--- src/rtl/timer_multichannel.sv ---
// General-purpose timer: shared prescaled up-counter with CHANNELS compare units,
// each driving a toggle or PWM output, plus match/overflow flags and a level irq.
module timer_multichannel #(
  parameter int unsigned WIDTH           = 16,
  parameter int unsigned CHANNELS        = 4,
  parameter int unsigned PRESCALER_WIDTH = 16
) (
  input  logic                clk,
  input  logic                reset,
  input  logic [3:0]          bus_addr,
  input  logic                bus_wr,
  input  logic [31:0]         bus_wdata,
  input  logic                bus_rd,
  output logic [31:0]         bus_rdata,
  output logic [CHANNELS-1:0] cmp_out,
  output logic                irq
);

  localparam logic [3:0] A_CTRL     = 4'd0;
  localparam logic [3:0] A_PRESCALE = 4'd1;
  localparam logic [3:0] A_TOP      = 4'd2;
  localparam logic [3:0] A_COUNT    = 4'd3;
  localparam logic [3:0] A_STATUS   = 4'd4;
  localparam logic [3:0] A_IRQ_EN   = 4'd5;

  logic                       en_q, en_d, oneshot_q, oneshot_d, pwm_q, pwm_d;
  logic [PRESCALER_WIDTH-1:0] prescale_q, prescale_d, pre_cnt_q, pre_cnt_d;
  logic [WIDTH-1:0]           top_q, top_d, count_q, count_d;
  logic [CHANNELS-1:0]        match_q, match_d, ie_match_q, ie_match_d;
  logic [CHANNELS-1:0]        cmp_out_q, cmp_out_d;
  logic                       ovf_q, ovf_d, ie_ovf_q, ie_ovf_d;
  logic [WIDTH-1:0]           cmp_q [CHANNELS];
  logic [WIDTH-1:0]           cmp_d [CHANNELS];
  logic [31:0]                rdata_q, rdata_d, rd_val;

  logic wr_ctrl, wr_pre, wr_top, wr_count, wr_status, wr_ie;
  logic tick, tick_eff, wrap;
  logic [WIDTH-1:0] count_next;
  logic unused_wdata;

  assign wr_ctrl   = bus_wr && (bus_addr == A_CTRL);
  assign wr_pre    = bus_wr && (bus_addr == A_PRESCALE);
  assign wr_top    = bus_wr && (bus_addr == A_TOP);
  assign wr_count  = bus_wr && (bus_addr == A_COUNT);
  assign wr_status = bus_wr && (bus_addr == A_STATUS);
  assign wr_ie     = bus_wr && (bus_addr == A_IRQ_EN);

  assign tick       = en_q && (pre_cnt_q == prescale_q);
  // A COUNT write or an EN=0 write swallows the tick of that cycle.
  assign tick_eff   = tick && !wr_count && !(wr_ctrl && !bus_wdata[0]);
  assign wrap       = (count_q == top_q);
  assign count_next = wrap ? '0 : count_q + WIDTH'(1);

  assign unused_wdata = ^bus_wdata;

  always_comb begin
    en_d       = en_q;
    oneshot_d  = oneshot_q;
    pwm_d      = pwm_q;
    prescale_d = prescale_q;
    top_d      = top_q;
    count_d    = count_q;
    match_d    = match_q;
    ovf_d      = ovf_q;
    ie_match_d = ie_match_q;
    ie_ovf_d   = ie_ovf_q;
    cmp_out_d  = cmp_out_q;
    cmp_d      = cmp_q;
    pre_cnt_d  = (!en_q || tick) ? '0 : pre_cnt_q + PRESCALER_WIDTH'(1);

    if (wr_ctrl) begin
      {pwm_d, oneshot_d, en_d} = bus_wdata[2:0];
      if (!bus_wdata[0]) pre_cnt_d = '0;
    end
    if (wr_pre) prescale_d = bus_wdata[PRESCALER_WIDTH-1:0];
    if (wr_top) top_d = bus_wdata[WIDTH-1:0];
    if (wr_status) begin
      match_d = match_q & ~bus_wdata[CHANNELS-1:0];
      ovf_d   = ovf_q & ~bus_wdata[8];
    end
    if (wr_ie) begin
      ie_match_d = bus_wdata[CHANNELS-1:0];
      ie_ovf_d   = bus_wdata[8];
    end
    for (int unsigned i = 0; i < CHANNELS; i++) begin
      if (bus_wr && (bus_addr == 4'(8 + i))) cmp_d[i] = bus_wdata[WIDTH-1:0];
    end

    if (wr_count) begin
      count_d   = bus_wdata[WIDTH-1:0];
      pre_cnt_d = '0;
    end else if (tick_eff) begin
      count_d = count_next;
      if (wrap) begin
        ovf_d = 1'b1;
        if (oneshot_q) en_d = 1'b0;
      end
      // Hardware set is applied after the W1C so it wins on collision.
      for (int unsigned i = 0; i < CHANNELS; i++) begin
        if (count_next == cmp_q[i]) begin
          match_d[i] = 1'b1;
          if (!pwm_q) cmp_out_d[i] = ~cmp_out_q[i];
        end
      end
    end

    if (pwm_q) begin
      for (int unsigned i = 0; i < CHANNELS; i++) cmp_out_d[i] = (count_q < cmp_q[i]);
    end
  end

  always_comb begin
    rd_val = '0;
    case (bus_addr)
      A_CTRL:     rd_val = {29'd0, pwm_q, oneshot_q, en_q};
      A_PRESCALE: rd_val = 32'(prescale_q);
      A_TOP:      rd_val = 32'(top_q);
      A_COUNT:    rd_val = 32'(count_q);
      A_STATUS: begin
        rd_val[CHANNELS-1:0] = match_q;
        rd_val[8]            = ovf_q;
      end
      A_IRQ_EN: begin
        rd_val[CHANNELS-1:0] = ie_match_q;
        rd_val[8]            = ie_ovf_q;
      end
      default: begin
        for (int unsigned i = 0; i < CHANNELS; i++) begin
          if (bus_addr == 4'(8 + i)) rd_val = 32'(cmp_q[i]);
        end
      end
    endcase
    rdata_d = bus_rd ? rd_val : rdata_q;
  end

  always_ff @(posedge clk or posedge reset) begin
    if (reset) begin
      en_q       <= 1'b0;
      oneshot_q  <= 1'b0;
      pwm_q      <= 1'b0;
      prescale_q <= '0;
      pre_cnt_q  <= '0;
      top_q      <= '1;
      count_q    <= '0;
      match_q    <= '0;
      ovf_q      <= 1'b0;
      ie_match_q <= '0;
      ie_ovf_q   <= 1'b0;
      cmp_out_q  <= '0;
      rdata_q    <= '0;
      for (int unsigned i = 0; i < CHANNELS; i++) cmp_q[i] <= '0;
    end else begin
      en_q       <= en_d;
      oneshot_q  <= oneshot_d;
      pwm_q      <= pwm_d;
      prescale_q <= prescale_d;
      pre_cnt_q  <= pre_cnt_d;
      top_q      <= top_d;
      count_q    <= count_d;
      match_q    <= match_d;
      ovf_q      <= ovf_d;
      ie_match_q <= ie_match_d;
      ie_ovf_q   <= ie_ovf_d;
      cmp_out_q  <= cmp_out_d;
      rdata_q    <= rdata_d;
      for (int unsigned i = 0; i < CHANNELS; i++) cmp_q[i] <= cmp_d[i];
    end
  end

  assign bus_rdata = rdata_q;
  assign cmp_out   = cmp_out_q;
  assign irq       = |({ovf_q, match_q} & {ie_ovf_q, ie_match_q});

endmodule
--- config.mk ---
export PLATFORM = asap7
export DESIGN_NAME = timer_multichannel
export DESIGN_NICKNAME = d
export VERILOG_FILES = /design/src/rtl/timer_multichannel.sv
export SDC_FILE = /design/constraint.sdc
export NUM_CORES = 1
export LEC_CHECK = 0
export BUFFER_PORTS_ARGS = -buffer_cell BUFx2_ASAP7_75t_R
export CAP_MARGIN = 20
export CORE_ASPECT_RATIO = 0.75
export CORE_MARGIN = 1
export CORE_UTILIZATION = 62
export CORNER = BC
export DETAILED_ROUTE_END_ITERATION = 16
export PLACE_DENSITY = 0.83
export REMOVE_ABC_BUFFERS = 1
export SYNTH_ARGS = -nofsm -noshare
export SYNTH_HDL_FRONTEND = slang
export SYNTH_SLANG_ARGS = --single-unit
--- constraint.sdc ---
# times in ps, capacitances in fF
create_clock -name clk -period 540 [get_ports clk]
set_clock_uncertainty 10 [all_clocks]
set_input_delay 81 -clock clk [delete_from_list [all_inputs] [get_ports clk]]
set_output_delay 81 -clock clk [all_outputs]
set_load 10 [all_outputs]
# Yosys cells after proc, flatten, opt, wreduce, memory -nomap -nowiden
# Index checks and enable logic that the tools add are counted.
# op_classes
n_addsub	2
n_lt_le_gt_ge	4
eq_ne	16
muxes	38
bitwise	9
reduce_logical	32
# op_table
operator	n
16-bit two-way mux	8
16-bit equality test	6
32-bit two-way mux	3
23-bit one-hot mux with 4 select lines	1
16-bit less-than comparator	4
16-bit by 1-bit adder with 16-bit output (second input constant)	2
4-bit two-way mux	6
4-bit one-hot mux with 6 select lines	1
1-bit two-way mux	17
4-bit equality test (second input constant)	4
4-bit one-hot mux with 4 select lines	1
1-bit logical AND	14
3-bit AND reduction	4
2-bit nonzero test	6
4-bit by 2-bit equality test with 1-bit output (second input constant)	2
4-bit by 3-bit equality test with 1-bit output (second input constant)	2
1-bit one-hot mux with 6 select lines	1
5-bit AND	1
1-bit NOT	5
5-bit OR reduction	1
4-bit AND	1
4-bit by 1-bit equality test with 1-bit output (second input constant)	1
1-bit logical NOT	4
4-bit logical NOT	1
other kinds (5)	5
# totals
ff_bits	177
inputBits	40
output_inout_bits	37
word_cells	121

# Depth between registers and ports, before layout
# Gate-level depths: netlist of run 1.
# depth
word_depth	8
depth_mapped	13
ltp_nobuf	9

# Worst setup path after synthesis of run 1
# Ideal clock, no wire load.
# synth_path
path_type	register to register
start	register count_q[0]
end	register cmp_out_q[3] (netlist: cmp_out[3])
arrival_ps	325.6
slack_ps	198.4
stages_incl_launch_ff	13
synth_period_minus_slack_ps	341.6
path_cell_list	DFFASRHQNx1 > BUFx6f > OR4x1 > BUFx6f > OR3x1 > OR5x1 > OA211x2 > BUFx6f > AND2x4 > OR5x1 > OR4x1 > OR3x1 > OA211x2
# synth_via
elab_chain_len	5
# synth_lines
element	line	rtl
start: declaration	28	logic [WIDTH-1:0] top_q, top_d, count_q, count_d;
start signal: assignment	159	count_q <= count_d;
16-bit by 1-bit adder with 16-bit output or 16-bit equality test (tied branches)	52, 51	
16-bit two-way mux	52	assign count_next = wrap ? '0 : count_q + WIDTH'(1);
16-bit equality test	100	if (count_next == cmp_q[i]) begin
2-bit nonzero test (no line)	n/a	
3-bit AND reduction (no line)	n/a	
end signal: assignment	164	cmp_out_q <= cmp_out_d;
end: declaration	30	logic [CHANNELS-1:0] cmp_out_q, cmp_out_d;
# Several ways; a longest one is shown, not always the timed one.
# A chain may end at the register's enable or synchronous reset.

# Final worst setup path of run 1
# layout_path
start	register count_q[11]
end	register cmp_out_q[3] (netlist: cmp_out[3])
# The elaborated chain is that of the path after synthesis.

==> impl_results.md, run 1 <==
* Die Footprint at 331 µm²
* Status: finished, final reports clean
* Asr flop ratio synth at 100%
* Yosys warning count at 1
* Multi-input logic area at 89.4 µm²
* M2 Routed Length at roughly 1.4 mm
* Max-slew violation count at 0
* Worst Path Arrival at 460 ps
* Cell type of the slowest stage on the worst timing path: DFFASRHQNx1
* I/O Buffers at 44
* CTS tree: built
* Adder-Cell Fraction of Synth Area at less than 1%
* WL/cell at 2.95 µm
* Vias/cell at around 8.8
* Detail Route M3 WL at 1.87 mm
* Register area share after synthesis at 37.6%
* Worst R2R Path Depth at 10
* M4 WL at 721 µm
* DR pass1 iterations at 4
* CP Class: flip-flop to flip-flop
* Max Clock Freq at 2.38 GHz
* DRC Markers at 0
* Setup WS post-layout at 119 ps
* Routed WL at 4.10 mm
* Synth cell count leaders: DFFASRHQNx1 (161), OA21x2 (136), NAND2x1 (135), BUFx2 (85), INVx1 (74)
* CTS H-tree lvls at 4
* Die W at approximately 21 µm
* Grt ovf at 0
* R2R Path End: cmp_out[3]
* Synth Register Bits at about 160
* Clk slew on worst S/H paths at 12 ps
* Total number of vias at 12100
* CTS resizes at 0
* Most common cell in the netlist: DFFASRHQNx1
* Dpl ws at 127 ps
* CTS Hold Bufs at 0
* Crit-path max FO at 25
* DRT iter0 DRCs at approximately 330
* Largest net degree at the start of global routing at between 80 and 90
* Share of cells above drive strength 1 at a little under two fifths
* Final hold vios at 0
* Fillers at 1381
* Global-route wire length before repair at 6.06 mm
* Die Y at 16.0 µm
* Layout area overhead at 6.79%
* RSZ-0062 raised after global routing: false
* Post-route clock period utilization at between 70 and 80%
* Worst EP required at approximately 580 ps
* RR Startpoint: count_q[11]
* Row cnt at just over 50
* Antenna diode count at 0
* Lkg Pwr at 94.5 nW
* Share of synthesized cell area in and, or, nand and nor gates at 18.1%
* Vias in the first global route at 10500
* Synth top area share at 37.6%
* Final setup vio count at 0
* CTS Sinks at 161
* Reg area at 61.0 µm²
* Max-cap viol count at 0
* HPWL Detailed at ~2.8 mm
* XOR/XNOR Fraction of Synth Area at 9.97%
* GR Util All Layers at 14.8%
* Worst-Skew Late Latency at 66 ps
* Largest family of logic cells by synthesized area: compound AO/OA/AOI/OAI gates
* Num CTS Buffers at 17
* Post-Synthesis Cells at 1137
* Nets@finish at roughly 1300
* Setup crit end kind: flip-flop
* Slack of the worst reg-to-reg path at 119 ps
* Worst Hold Class: input port to async pin
* Final Critical Period at 421 ps
* I/O pins at 77
* Cell chain of the critical path: XOR2x2, OR4x1, OR5x1, BUFx3, OR2x2, AO32x1, OR5x1, OR4x1, NAND3x1, OA211x2
* CP max stage delay at 69 ps
* Routability cong. at 0.653
* Pwr Density at 11000 nW/µm²
* Core Area at between 200 and 300 µm²
* Post-CTS Setup Bufs at 0
* Synth area leaders: DFFASRHQNx1 (38%), OA21x2 (8.5%), NAND2x1 (7.3%)
* Compound-Gate Fraction of Synth Area at 26.3%
* Worst slew pin tran at between 200 and 300 ps
* Netlist cell types at 41
* Post-route ant nets at 0
* Synthesized area at between 150 and 200 µm²
* Top_reg_cell synth: DFFASRHQNx1
* CTS Buffer Depth at 2
* Synth Area per Inst at 0.143 µm²
* Max VDD drop at 3.21 mV
* CP Launch Type: flip-flop
* CTS root buf: BUFx4
* Initial Utilization at ~63%
* Setup TNS at 0 ps
* Yosys top cell by area: DFFASRHQNx1
* Slew HR at 15.3%
==> worst max path at each step <==
stage	start	to	slack [ps]
after detailed placement	bus_wr	cmp_out[2]	127
after global placement	bus_wr	cmp_out[2]	128
after global routing	count_q[11]	cmp_out[3]	111
final	count_q[11]	cmp_out[3]	119
after floorplan	reset	top_q[0]	14
after CTS	count_q[11]	cmp_out[3]	127
==> per-stage QoR <==
stage | utilization (%) | std cells | area (µm²) | total power [W] | hold slack, ps
floorplan | - | 1204 | 161 | 0.00136 | 27.4
global placement | 65.6 | 1355 | 168 | 0.00146 | 28.4
detailed placement | 65.6 | 1355 | 168 | 0.00147 | 28.7
CTS | 67.6 | 1387 | 173 | 0.00190 | 26.6
global route | 67.6 | 1387 | 173 | 0.00195 | 18.8
finish | 67.6 | 1387 | 173 | 0.00191 | 19.7
==> final cells by class <==
class                           instances  area share [%]
Clock inverter                          6           0.294
Tie cell                              177            4.46
Clock buffer                           26            2.75
Inverter                               74            1.88
Tap cell                              102            1.71
Multi-Input combinational cell        792            51.5
Timing Repair Buffer                   49            2.17
Sequential cell                       161            35.2
==> cell usage in the layout, fill, tap and decap left out, types with 17 or more instances in the layout <==
cell / instances
OA22x2: 43
XOR2x2: 48
AND4x1: 17
AO21x1: 37
AOI21x1: 34
DFFASRHQNx1: 161
AND3x1: 22
XNOR2x2: 53
OR4x1: 23
INVx1: 73
TIEHIx1: 161
OR2x2: 25
NAND2x1: 135
BUFx2: 48
OA211x2: 40
OR3x1: 21
OR5x1: 18
OA21x2: 136
AND2x2: 32
==> where the power goes <==
part	switching, W	leakage [nW]	total (W)	internal [W]
Clock	0.000181	4.82	0.000431	0.000249
Sequential	0.000175	19.5	0.000699	0.000524
Combinational	0.000337	70.1	0.000783	0.000446
==> state kept, by name, summed over array words and instances (netlist names) <==
signal	count
cmp_q	64
ie_ovf_q	1
bus_rdata	16
en_q	1
cmp_out	4
top_q	16
match_q	4
ie_match_q	4
pre_cnt_q	16
ovf_q	1
pwm_q	1
oneshot_q	1
prescale_q	16
count_q	16
==> critical path, delay by kind of cell, from the launching register on <==
family                 cells  cell delay, ps
AO/OA/AOI/OAI              2              56
AND/OR/NAND/NOR            6             193
buffers and inverters      1              25
flip-flops                 1              69
XOR/XNOR                   1              37
==> per-layer routing <==
layer | vias up | part of all wire, % | track usage (%)
M6 | 0 | 0.20 | 0
M2 | 6651 | 33 | 36.5
M1 | 4094 | - | -
M3 | 1237 | 46 | 27.4
M5 | 15 | 3.0 | 3.42
M4 | 147 | 18 | 5.51
M7 | - | 0 | 0
==> logic make-up after synthesis <==
| group | after synthesis |
|---|---|
| other | 2 |
| and+or+nand+nor | 318 |
| adders and majority gates | 9 |
| AOI/OAI and AO/OA | 364 |
| DFF | 161 |
| buffers and inverters | 182 |
| xor gates and xnor gates | 101 |
No activity file was read; power rests on OpenSTA's default activity.
==> inputs of run 2 (changes only) <==
ABC_AREA = 1   (was default)
CORE_UTILIZATION = 57   (was 62)
PLACE_DENSITY = 0.8   (was 0.83)
clock period = 350 ps   (was 540 ps; I/O delays follow)
==> run 2 against run 1 <==
Cell count rose by 33%; power rose by 77%; critical path depth grew 4; first-iteration DRC count increased by 11%; clock power increased by 43%; non-clock buffer count up 65; via count increased by 19%; sequential share of layout area fell by 6.1 points; cell area up 21%; register-to-register slack worse by 100 ps; worst hold slack lost 15 ps; die area rose by 25%; critical path type unchanged; critical endpoint is now cmp_out[2]; highest routed layer unchanged.
==> impl_results.md, run 2 <==
* Global-route wire length before repair at 7.28 mm (was 6.06 mm)
* CTS Hold Bufs at 15 (was 0)
* CTS Sinks at 161 (unchanged)
* Final Critical Period at 335 ps (was 421 ps)
* CTS tree: built (unchanged)
* Post-route ant nets at 0 (unchanged)
* Netlist cell types at 45 (was 41)
* Routability cong. at 0.667 (was 0.653)
* Row cnt at 58 (was 51)
* WL/cell at 2.72 µm (was 2.95 µm)
* Final hold vios at 0 (unchanged)
* Worst EP required at 392 ps (was 579 ps)
* Post-CTS Setup Bufs at 0 (unchanged)
* Most common cell in the netlist: NOR2x1 (was DFFASRHQNx1)
* DR pass1 iterations at 4 (unchanged)
* CP Launch Type: flip-flop (unchanged)
* Setup crit end kind: flip-flop (unchanged)
* Layout area overhead at 9.45% (was 6.79%)
* RR Startpoint: count_q[6] (was count_q[11])
* Top_reg_cell synth: DFFASRHQNx1 (unchanged)
* Grt ovf at 0 (unchanged)
* Asr flop ratio synth at 100% (unchanged)
* Total number of vias at 14500 (was 12100)
* Final Core Density at 63.4% (was 67.6%)
* Initial Utilization at 57.9% (was 63.3%)
* Routed WL at 5.00 mm (was 4.10 mm)
* Design Power at 0.00339 W (was 0.00191 W)
* CP Class: flip-flop to flip-flop (unchanged)
* Max Clock Freq at 2.99 GHz (was 2.38 GHz)
* Yosys top cell by area: DFFASRHQNx1 (unchanged)
* Clk slew on worst S/H paths at 15 ps (was 12 ps)
* Worst Hold Class: input port to flip-flop (was input port to async pin)
* Max-cap viol count at 0 (unchanged)
* Commonest non-fill, non-tap cells in the layout: NOR2x1 (244), INVx1 (177), NAND2x1 (172), DFFASRHQNx1 (161), TIEHIx1 (161) (was DFFASRHQNx1 (161), TIEHIx1 (161), OA21x2 (136), NAND2x1 (135), INVx1 (73))
* DRT iter0 DRCs at 368 (was 331)
* Worst slew pin tran at 160 ps (was 271 ps)
* Vias in the first global route at 12700 (was 10500)
* Nets@finish at 1751 (was 1312)
* Setup TNS at 0 ps (unchanged)
* DRC Markers at 0 (unchanged)
* Max reg flops at 64 (unchanged)
* Status: finished, final reports clean (unchanged)
* Vias/cell at 7.88 (was 8.76)
* Hold WS at 4.55 ps (was 19.7 ps)
* Register area share after synthesis at 31.9% (was 37.6%)
* Synthesized area at 192 µm² (was 162 µm²)
* Core Area at 331 µm² (was 257 µm²)
* Synth Area per Inst at 0.129 µm² (was 0.143 µm²)
* Die Footprint at 414 µm² (was 331 µm²)
* Antenna diode count at 0 (unchanged)
* CTS root buf: BUFx4 (unchanged)
* Max VDD drop at 10.2 mV (was 3.21 mV)
* Largest net degree at the start of global routing at 43 (was 87)
* Slack of the worst reg-to-reg path at 15 ps (was 119 ps)
* Post-route clock period utilization at 95.7% (was 77.9%)
* Die Y at 17.9 µm (was 16.0 µm)
* Pwr Density at 16200 nW/µm² (was 11000 nW/µm²)
* Die W at 23.2 µm (was 20.7 µm)
* GR Util All Layers at 14.5% (was 14.8%)
* Worst R2R Path Depth at 14 (was 10)
* Synth area leaders: DFFASRHQNx1 (32%), NOR2x1 (11%), XOR2x2 (8.5%) (was DFFASRHQNx1 (38%), OA21x2 (8.5%), NAND2x1 (7.3%))
* Worst-Skew Late Latency at 66 ps (about the same)
* I/O Buffers at 44 (unchanged)
* Crit-path max FO at 11 (was 25)
* Final setup vio count at 0 (unchanged)
* Max-slew violation count at 0 (unchanged)
* Synth Register Bits at 161 (unchanged)
* Worst Hold Endpoint: cmp_q[15]
* CTS resizes at 0 (unchanged)
* Synth cell count leaders: NOR2x1 (244), INVx1 (178), NAND2x1 (172), DFFASRHQNx1 (161), AO21x1 (124) (was DFFASRHQNx1 (161), OA21x2 (136), NAND2x1 (135), BUFx2 (85), INVx1 (74))
* HPWL Detailed at 3.82 mm (was 2.85 mm)
* Slew HR at 50.1% (was 15.3%)
* Worst Path Arrival at 377 ps (was 460 ps)
* CTS Buffer Depth at 2 (unchanged)
* Most common cell after layout, fill and taps aside: NOR2x1
* Hold Crit Start: bus_wdata[15]
* Num CTS Buffers at 17 (unchanged)
* Share of cells above drive strength 1 at 23.8% (was 38.1%)
* RSZ-0062 raised after global routing: false (unchanged)
* Hold depth at 3
* Post-Synthesis Cells at 1480 (was 1137)
* Synth top area share at 31.9% (was 37.6%)
* Most flops, register: cmp_q (unchanged)
* Yosys warning count at 1 (unchanged)
* CTS H-tree lvls at 4 (unchanged)
* R2R Path End: cmp_out[2] (was cmp_out[3])
* Lkg Pwr at 114 nW (was 94.5 nW)
* I/O pins at 77 (unchanged)
[run 2: changes by cell type after synthesis, sizes merged, moves of 36 or more]
cell,change
INV,+109
AO21,+88
OA21,-84
NAND2,+48
NOR2,+238
OA22,-36
XOR2,+56
[run 2: cell type report]
type                       instances  area, µm²
tie                              177       7.74
fill                            1712        121
timing repair buffer             114       9.48
clock inverter                    11      0.977
sequential                       161       61.0
clock buffer                      21       3.86
inverter                         183       8.11
multi-input combinational       1057        115
tap                              116       3.38
[run 2: per-stage QoR]
step / cell area [µm²] / instances / setup WS (ps)
floorplan: 192 / 1578 / -148
global placement: 203 / 1790 / 25.0
detailed placement: 203 / 1790 / 25.2
CTS: 209 / 1837 / 20.5
global route: 210 / 1840 / 10.5
finish: 210 / 1840 / 15.1
[run 2: worst max path at each step]
stage                  to  cells after the start       start
6_report       cmp_out[2]                     14  count_q[6]
5_1_grt        cmp_out[2]                     14  count_q[0]
4_1_cts        cmp_out[2]                     14  count_q[0]
3_5_place_dp   cmp_out[2]                     14  count_q[0]
3_3_place_gp   cmp_out[2]                     14  count_q[0]
2_1_floorplan    top_q[0]                      1       reset
[run 2: where the power goes]
part           leakage, nW  switching (W)  internal [W]
combinational         91.4       0.000966      0.000809
clock                 4.33       0.000294      0.000323
sequential            18.6       0.000222      0.000773
total                  114        0.00148       0.00190
[run 2: critical path, stage by stage (launching register included)]
cell and delay, ps:
DFFASRHQNx1 66, XNOR2x1 25, NAND2x1 15, NOR2x2 13, NAND2x2 19, NOR2x2 34
BUFx3 31, OAI21x1 12, NAND2x1 11, NOR2x1 14, AND2x4 18, NAND2x2 7
OAI21x1 12, NAND2x1 13, NAND2x2 8
[run 2: cells by family (layout without fill, tap and decap cells)]
| logic type | after synthesis | count (layout) | share of synthesized area, % |
|---|---|---|---|
| flops | 161 | 161 | 31.9 |
| xor+xnor | 129 | 129 | 10.9 |
| buf+inv | 260 | 329 | 8.02 |
| simple gates | 555 | 555 | 27.1 |
| other cells | 2 | 177 | 0.0457 |
| compound gates | 362 | 362 | 21.3 |
| fa+ha+maj | 11 | 11 | 0.754 |
[run 2: layer usage]
layer | global-route usage (%) | vias up | routed length, µm
M1 | - | 5081 | -
M2 | 34.0 | 7924 | 1610
M3 | 28.1 | 1327 | 2340
M4 | 6.48 | 151 | 888
M5 | 2.61 | 22 | 124
M6 | 0 | 0 | 29
M7 | 0 | - | 0
